===== src/rtl/bin_to_bcd_serial.sv =====
// ---------------------------------------------------------------------------
// bin_to_bcd_serial
//   Sequential binary-to-BCD converter using shift-and-add-3 (double dabble).
//   Each clock in SHIFT processes one input bit, MSB first, so a conversion
//   takes exactly BIN_W cycles. The result is published as packed BCD
//   together with a leading-zero blank mask for the 7-segment drivers.
//
//   Handshake (both sides): a transfer happens on a rising edge where
//   valid and ready are both high. The producer holds in_valid and in_bin
//   stable until it sees in_ready. out_bcd and out_blank are stable while
//   out_valid is high and out_ready is low. in_ready is high only in IDLE,
//   and out_valid is high only in DONE. in_valid seen in SHIFT or DONE
//   is ignored and is not queued.
//
// Parameters
//   BIN_W    width of the binary input (number of shift cycles)
//   DIGITS   number of BCD digits; 10**DIGITS must exceed 2**BIN_W - 1
//
// Ports
//   clk        rising-edge clock
//   rst        asynchronous reset, active high
//   in_valid   in_bin holds a value to convert
//   in_ready   block can accept (IDLE)
//   in_bin     unsigned binary value
//   out_valid  out_bcd / out_blank hold a finished result
//   out_ready  consumer takes the result
//   out_bcd    packed BCD, [3:0] = ones, [7:4] = tens, ...
//   out_blank  bit i set: digit i is a leading zero (bit 0 is always 0)
//
// Debug visibility: the FSM state is held in the enum signal 'state'.
// ---------------------------------------------------------------------------
module bin_to_bcd_serial #(
  parameter int BIN_W  = 8,
  parameter int DIGITS = 3
) (
  input  logic                  clk,
  input  logic                  rst,
  input  logic                  in_valid,
  output logic                  in_ready,
  input  logic [BIN_W-1:0]      in_bin,
  output logic                  out_valid,
  input  logic                  out_ready,
  output logic [4*DIGITS-1:0]   out_bcd,
  output logic [DIGITS-1:0]     out_blank
);

  localparam int ACC_W = 4 * DIGITS;
  localparam int CNT_W = (BIN_W > 1) ? $clog2(BIN_W) : 1;
  localparam logic [CNT_W-1:0] CNT_LAST = CNT_W'(BIN_W - 1);

  // Reset value of the blank mask: every digit except the ones digit blanked,
  // which is exactly the mask for a value of zero.
  localparam logic [DIGITS-1:0] BLANK_RST = {{(DIGITS-1){1'b1}}, 1'b0};

  typedef enum logic [1:0] {
    ST_IDLE  = 2'd0,
    ST_SHIFT = 2'd1,
    ST_DONE  = 2'd2
  } state_t;

  state_t state;
  state_t state_next;

  logic [BIN_W-1:0]       bin_sr;
  logic [ACC_W-1:0]       acc;
  logic [CNT_W-1:0]       cnt;

  logic [ACC_W-1:0]       acc_adj;
  logic [ACC_W+BIN_W-1:0] shifted;
  logic [ACC_W-1:0]       acc_next;
  logic [BIN_W-1:0]       bin_next;
  logic [DIGITS-1:0]      blank_next;
  logic                   zero_above;

  logic                   in_fire;
  logic                   out_fire;
  logic                   last_shift;

  assign in_fire    = in_valid & in_ready;
  assign out_fire   = out_valid & out_ready;
  assign last_shift = (state == ST_SHIFT) && (cnt == CNT_LAST);

  // -------------------------------------------------------------------------
  // FSM: state register
  // -------------------------------------------------------------------------
  always_ff @(posedge clk or posedge rst) begin
    if (rst) begin
      state <= ST_IDLE;
    end else begin
      state <= state_next;
    end
  end

  // -------------------------------------------------------------------------
  // FSM: next-state logic
  // -------------------------------------------------------------------------
  always_comb begin
    state_next = state;
    case (state)
      ST_IDLE:  if (in_fire)    state_next = ST_SHIFT;
      ST_SHIFT: if (last_shift) state_next = ST_DONE;
      ST_DONE:  if (out_fire)   state_next = ST_IDLE;
      default:                  state_next = ST_IDLE;
    endcase
  end

  // -------------------------------------------------------------------------
  // FSM: outputs decoded from state
  // -------------------------------------------------------------------------
  always_comb begin
    in_ready = (state == ST_IDLE);
  end

  // -------------------------------------------------------------------------
  // Double-dabble step: correct every digit >= 5 by adding 3, then shift the
  // combined {acc, bin} left by one so the binary MSB enters acc bit 0.
  // The correction guarantees no digit exceeds 9 after the shift.
  // -------------------------------------------------------------------------
  always_comb begin
    acc_adj = acc;
    for (int d = 0; d < DIGITS; d++) begin
      if (acc[4*d +: 4] >= 4'd5) begin
        acc_adj[4*d +: 4] = acc[4*d +: 4] + 4'd3;
      end
    end
    shifted  = {acc_adj, bin_sr} << 1;
    acc_next = shifted[ACC_W+BIN_W-1:BIN_W];
    bin_next = shifted[BIN_W-1:0];
  end

  // -------------------------------------------------------------------------
  // Leading-zero mask of the value about to be published. Walking from the
  // top digit down, a digit is blanked while it and every digit above it are
  // zero. The ones digit is never blanked.
  // -------------------------------------------------------------------------
  always_comb begin
    blank_next = '0;
    zero_above = 1'b1;
    for (int i = DIGITS - 1; i >= 1; i--) begin
      zero_above    = zero_above & (acc_next[4*i +: 4] == 4'd0);
      blank_next[i] = zero_above;
    end
  end

  // -------------------------------------------------------------------------
  // Datapath and registered outputs
  // -------------------------------------------------------------------------
  always_ff @(posedge clk or posedge rst) begin
    if (rst) begin
      bin_sr    <= '0;
      acc       <= '0;
      cnt       <= '0;
      out_bcd   <= '0;
      out_blank <= BLANK_RST;
      out_valid <= 1'b0;
    end else begin
      case (state)
        ST_IDLE: begin
          if (in_fire) begin
            bin_sr <= in_bin;
            acc    <= '0;
            cnt    <= '0;
          end
        end
        ST_SHIFT: begin
          acc    <= acc_next;
          bin_sr <= bin_next;
          cnt    <= cnt + CNT_W'(1);
          // The final shift result goes straight to the output registers,
          // so out_valid rises on the same edge that enters DONE.
          if (cnt == CNT_LAST) begin
            out_bcd   <= acc_next;
            out_blank <= blank_next;
            out_valid <= 1'b1;
          end
        end
        ST_DONE: begin
          if (out_ready) begin
            out_valid <= 1'b0;
          end
        end
        default: begin
          out_valid <= 1'b0;
        end
      endcase
    end
  end

endmodule


===== config.mk =====
export PLATFORM = asap7
export DESIGN_NAME = bin_to_bcd_serial
export DESIGN_NICKNAME = d
export VERILOG_FILES = /design/src/rtl/bin_to_bcd_serial.sv
export SDC_FILE = /design/constraint.sdc
export NUM_CORES = 1
export LEC_CHECK = 0
export BUFFER_PORTS_ARGS = -buffer_cell BUFx3_ASAP7_75t_R
export CORE_ASPECT_RATIO = 0.5
export CORE_UTILIZATION = 45
export CORNER = WC
export DETAILED_ROUTE_END_ITERATION = 10
export HOLD_SLACK_MARGIN = 5.0
export PLACE_DENSITY = 0.65
export SKIP_LAST_GASP = 1
export SLEW_MARGIN = 20
export SYNTH_ARGS = -nofsm -noshare
export SYNTH_HDL_FRONTEND = slang
export SYNTH_SLANG_ARGS = --single-unit
export TNS_END_PERCENT = 50

===== constraint.sdc =====
# times in ps, capacitances in fF
create_clock -name clk -period 440 [get_ports clk]
set_clock_uncertainty 15 [all_clocks]
set_input_delay 44 -clock clk [delete_from_list [all_inputs] [get_ports clk]]
set_output_delay 44 -clock clk [all_outputs]
set_load 2 [all_outputs]

==> results.json, run 1 <==
{
  "avgViaCountPerCell": 6.325,
  "ys_seq_area_share_pct": 47.95,
  "grt_pass1_wl_um": 929,
  "drive_above_1_share_pct": 32.42,
  "grt_max_degree": 29,
  "required_ps": 482,
  "critPathKind": "reg -> reg",
  "routed-via-count": 2119,
  "cp.arrival_ps": 433,
  "cts_tree": "done",
  "maxSlewHeadroom_pct": 34.92,
  "grt_pass1_vias": 2007,
  "routedWlPerCell_um": 1.639,
  "synth_common_cells": "DFFASRHQNx1 (40), INVx1 (32), AO21x1 (17), OA21x2 (17), BUFx2 (14)",
  "yosys.area.top_type": "DFFASRHQNx1",
  "cp_top_family": "buffers and inverters",
  "dp.cells": 319,
  "wl_m3_um": 241,
  "fmax_mhz": 2555,
  "synth_top_area_share_pct": 47.95,
  "syn_inst": 219,
  "sequentialPowerShare_pct": 35.2,
  "fp-row-count": 21,
  "drt-m2-wl_um": 239,
  "preCtsSetupSlack_ps": 49.99,
  "area_growth_pct": 18.67,
  "diodes": 0,
  "cp_slowest_stage_delay_ps": 111,
  "stdcell_count": 335,
  "die_x_um": 13.86,
  "antenna_left": 0,
  "fin_crit_sh_pct": 88.96,
  "yosysMostFrequentCell": "DFFASRHQNx1",
  "cts_setup_buffers": 0,
  "internal_power_mw": 0.2995,
  "grt_overflow": 0,
  "drcViolationCount": 0,
  "synth.cell_area_um2": 31.62,
  "fin_nets": 305,
  "path_cells": "INVx1, OA21x2, BUFx2, AND2x2",
  "grtUsageTotal_pct": 6.702,
  "wl_m4_um": 60,
  "core_um2": 67.05,
  "portBuffers": 27,
  "clock_path_buffers": 2,
  "p_comb_share_pct": 53.8,
  "cts_inserted_buffers": 5,
  "synth_ff_type": "DFFASRHQNx1",
  "cts.sinks": 40,
  "drt_wl_total_um": 549,
  "fin_util_pct": 55.97,
  "initial_core_util_pct": 47.16,
  "insertion_delay_ps": 80,
  "fin_crit_ps": 391.4,
  "p_sw_share_pct": 38.46,
  "hold_class": "in -> async",
  "dp_hpwl_um": 401.4,
  "cp_slowest_cell": "DFFASRHQNx1",
  "worst_pin_slew_ps": 208.3,
  "rsz0062_at_grt": "no",
  "clk_pin_slew_worst_paths_ps": 33,
  "vdd_drop_max_v": 0.004367,
  "firstDrtPassIters": 3,
  "p_sw_mw": 0.1874,
  "drv_cap": 0,
  "worst_slack_ps": 48.57,
  "drt_iter0_markers": 42,
  "p_clk_share_pct": 11.0,
  "syn_area_per_cell_um2": 0.1444,
  "place.gp.congestion": 0.5214,
  "path_max_fanout": 11,
  "synth.area.top_cells": "DFFASRHQNx1 (48%), OA21x2 (5.5%), AO21x1 (4.7%), AOI21x1 (4.4%), INVx1 (4.4%)",
  "die_h_um": 7.928,
  "start_kind": "flip-flop",
  "hold_violations": 0,
  "status": "finished, final reports clean",
  "yosysWarnings": 1,
  "p_per_area_nw_per_um2": 12980,
  "design.die.area_um2": 109.8,
  "p_leak_nw": 351.4,
  "synth_seq_cells": 40,
  "async_reset_ff_share_pct": 100.0,
  "setup_viol": 0,
  "cts_root_buf": "BUFx4",
  "ys_types": 25,
  "ios": 29,
  "worst-path-buf-inv": 2,
  "crit_path_end_kind": "flip-flop",
  "final_max_slew_viol_count": 0,
  "fin_tns_setup_ps": 0,
  "htreeDepth": 2
}
## sequential cells by signal (all words and copies together) (netlist names)
signal	flops
out_bcd	12
bin_sr	8
state	2
out_valid	1
acc	12
out_blank	2
cnt	3
## worst register-to-register path, stage delays in order (launching register included)
cell and delay [ps]:
DFFASRHQNx1 111, INVx1 58, OA21x2 64, BUFx2 74
AND2x2 46
## logic make-up after synthesis
| family | count (synthesis) | share of synthesized area, % |
|---|---|---|
| compound gates | 73 | 25.50 |
| simple gates | 52 | 15.58 |
| buf+inv | 50 | 9.682 |
| flops | 40 | 47.95 |
| xor+xnor | 2 | 1.014 |
| other cells | 2 | 0.2766 |
## layer usage
metal | part of all wire (%) | GRT usage, %
M2 | 44 | 15.88
M3 | 44 | 12.35
M4 | 11 | 3.091
M5 | 1.5 | 1.555
M6 | 0 | 0
M7 | 0 | 0
## repair_timing
item,CTS,global route
resized for setup,0,0
hold buffers,9,0
endpoints found under the hold margin,33,0
## path summary, 6_finish.rpt
| kind | start | to | slack [ps] | cells past startpoint |
|---|---|---|---|---|
| max in group asynchronous | rst | acc[4]$_DFFE_PP0P_ | 264 | 4 |
| min in group clk | in_valid | bin_sr[0]$_DFFE_PP0P_ | 23 | 4 |
| worst max-delay path | state[0]$_DFFE_PP0P_ | state[0]$_DFFE_PP0P_ | 49 | 4 |
| worst max register to register | state[0]$_DFFE_PP0P_ | state[0]$_DFFE_PP0P_ | 49 | 4 |
| worst min register to register | bin_sr[2]$_DFFE_PP0P_ | bin_sr[2]$_DFFE_PP0P_ | 68 | 1 |
| worst min-delay path | rst | bin_sr[2]$_DFFE_PP0P_ | 14 | 3 |
## per-stage QoR
step | hold WS [ps] | cell area (um2) | power [mW]
after detailed placement | 68.13 | 36.01 | 0.4349
after floorplan | 64.43 | 33.33 | 0.3961
after global routing | 14.72 | 37.53 | 0.5073
after global placement | 67.22 | 36.01 | 0.4320
after CTS | 13.92 | 37.53 | 0.4893
final | 14.23 | 37.53 | 0.4872
## layout by cell type (no fill, tap or decap), drive strengths merged
cell        n
AND2        8
OA21       17
OA211      10
INV        32
OR4         2
TIEHI      40
DFFASRHQN  40
AND4        4
OR3        10
OR2         3
AO22        1
AND3        5
OAI22       9
BUF        53
NAND2      11
TIELO       1
OAI21       7
NOR2        9
XNOR2       2
AO21       17
AOI21      12
## cell type report
type                    count  area (um2)
clock buffers               7      0.8602
fillers                   393       29.52
inverters                  32       1.414
multi-input cells         127       13.31
flip-flops and latches     40       15.16
well taps                  42       1.225
tie cells                  41       1.793
repair buffers             46       3.762
## power by group through the flow
stage / Sequential (mW) / Clock (mW) / Combinational (mW)
floorplan: 0.164 / 0 / 0.232
global placement: 0.173 / 0 / 0.260
detailed placement: 0.174 / 0 / 0.261
CTS: 0.171 / 0.0550 / 0.263
global route: 0.174 / 0.0577 / 0.275
finish: 0.171 / 0.0538 / 0.262
Power figures use the tool's default switching activity.
==> run 2: changes to the inputs <==
--- a/config.mk
+++ b/config.mk
@@ -12,6 +12,7 @@
 export DETAILED_ROUTE_END_ITERATION = 10
 export HOLD_SLACK_MARGIN = 5.0
 export PLACE_DENSITY = 0.65
+export REMOVE_ABC_BUFFERS = 1
 export SKIP_LAST_GASP = 1
 export SLEW_MARGIN = 20
 export SYNTH_ARGS = -nofsm -noshare
==> run 2 against run 1 <==
Effect of this change: clock power down 5.8%; worst setup slack better by 7.1 ps; via count down 1.2%; critical endpoint is now out_bcd[0]$_DFFE_PP0P_; wire length down 1.8%; sequential cell count unchanged; sequential power about the same; final area about the same; combinational power about the same; fmax up 1.8%; count of clock-buffer cells in the layout up 1; critical path type unchanged.
==> results.json, run 2 (synthesis gave the netlist of run 1 again) <==
{
  "hold_ws_ps": 22.10,
  "grt_pass1_wl_um": 908,
  "critPathKind": "reg -> reg",
  "sequentialPowerShare_pct": 35.1,
  "fmax_mhz": 2602,
  "drv_cap": 0,
  "p_comb_share_pct": 54.4,
  "cp.arrival_ps": 421,
  "grt_pass1_vias": 1928,
  "maxSlewHeadroom_pct": 34.27,
  "antenna_left": 0,
  "fp-row-count": 21,
  "vdd_drop_max_v": 0.004432,
  "area_growth_pct": 18.58,
  "clk_pin_slew_worst_paths_ps": 34,
  "insertion_delay_ps": 80,
  "p_clk_share_pct": 10.5,
  "hold_class": "in -> async",
  "cts_inserted_buffers": 5,
  "start_kind": "flip-flop",
  "rsz0062_at_grt": "no",
  "cts-resized-gates": 0,
  "design.die.area_um2": 109.8,
  "fin_nets": 305,
  "fin_util_pct": 55.93,
  "drt_wl_total_um": 539,
  "hold_violations": 0,
  "routed-via-count": 2093,
  "p_sw_mw": 0.1864,
  "p_leak_nw": 349.0,
  "fin_crit_sh_pct": 87.35,
  "dp_hpwl_um": 400.1,
  "avgViaCountPerCell": 6.229,
  "drt_iter0_markers": 77,
  "htreeDepth": 2,
  "required_ps": 477,
  "status": "finished, final reports clean",
  "drcViolationCount": 0,
  "routedWlPerCell_um": 1.604,
  "die_h_um": 7.928,
  "cts.sinks": 40,
  "setup_viol": 0,
  "n_fill_cell": 377,
  "most-common-layout-cells": "DFFASRHQNx1 (40), TIEHIx1 (40), INVx1 (31)",
  "internal_power_mw": 0.2965,
  "p_per_area_nw_per_um2": 12890,
  "core_um2": 67.05,
  "firstDrtPassIters": 3,
  "final_area_um2": 37.50,
  "cts_root_buf": "BUFx4",
  "portBuffers": 27,
  "crit_path_end_kind": "flip-flop",
  "drive_above_1_share_pct": 32.65,
  "cts_setup_buffers": 0,
  "die_x_um": 13.86,
  "p_sw_share_pct": 38.58,
  "postCtsHoldBufs": 10,
  "final_max_slew_viol_count": 0,
  "clock_path_buffers": 2,
  "diodes": 0,
  "ios": 29,
  "path_max_fanout": 12,
  "grt_overflow": 0,
  "finalPower_mw": 0.4833,
  "worst_pin_slew_ps": 210.3,
  "grt_max_degree": 23,
  "initial_core_util_pct": 47.16,
  "fin_crit_ps": 384.3,
  "dpl_cell_area_um2": 35.94,
  "place.gp.congestion": 0.5192,
  "reg_top3": "acc: 12 flops, out_bcd: 12 flops, bin_sr: 8 flops",
  "cts_tree": "done",
  "grtUsageTotal_pct": 6.576
}
## run 2: per-layer routing
metal	up-vias	global-route usage, %	wire length, um	share of wire, %
M7	-	0	0	0
M2	1130	15.84	237	44
M6	0	0	0	0
M1	831	-	-	-
M5	0	2.046	16	3.0
M4	16	2.552	53	9.8
M3	116	11.90	232	43
## run 2: metrics by stage
stage                     TNS [ps]  setup slack (ps)  cells
after floorplan             -5.009            -5.009    240
after global placement           0             62.44    318
after detailed placement         0             56.90    318
after CTS                        0             55.21    336
after global routing             0             39.72    336
final                            0             55.68    336
## run 2: worst paths after layout
| check | to | cells past startpoint | slack, ps | startpoint |
|---|---|---|---|---|
| max | out_bcd[0]$_DFFE_PP0P_ | 5 | 56 | state[1]$_DFFE_PP0P_ |
| min | acc[7]$_DFFE_PP0P_ | 4 | 22 | rst |
| max reg2reg | out_bcd[0]$_DFFE_PP0P_ | 5 | 56 | state[1]$_DFFE_PP0P_ |
| min reg2reg | bin_sr[4]$_DFFE_PP0P_ | 1 | 67 | bin_sr[4]$_DFFE_PP0P_ |
| max in group asynchronous | state[1]$_DFFE_PP0P_ | 5 | 257 | rst |
| min in group clk | bin_sr[0]$_DFFE_PP0P_ | 4 | 23 | in_valid |
## run 2: layout make-up
type / instances / area [um2] / share of cell area, %
multi-input combinational: 127 / 13.31 / 35.50
inverter: 32 / 1.414 / 3.771
sequential: 40 / 15.16 / 40.44
timing repair buffer: 46 / 3.762 / 10.03
clock buffer: 8 / 0.8311 / 2.216
tap: 42 / 1.225 / 3.266
tie: 41 / 1.793 / 4.782
## run 2: power by group through the flow
stage / Combinational [mW] / Clock, mW / Sequential, mW
after detailed placement: 0.263 / 0 / 0.172
after global placement: 0.262 / 0 / 0.171
after global routing: 0.277 / 0.0546 / 0.172
after floorplan: 0.200 / 0 / 0.177
after CTS: 0.265 / 0.0524 / 0.169
final: 0.263 / 0.0507 / 0.169
## run 2: worst max-delay path, stage by stage, from the launching register on
cell and delay (ps):
DFFASRHQNx1 95, INVx1 69, NOR2x1 46, BUFx2 68
NAND2x1 28, OA21x2 35
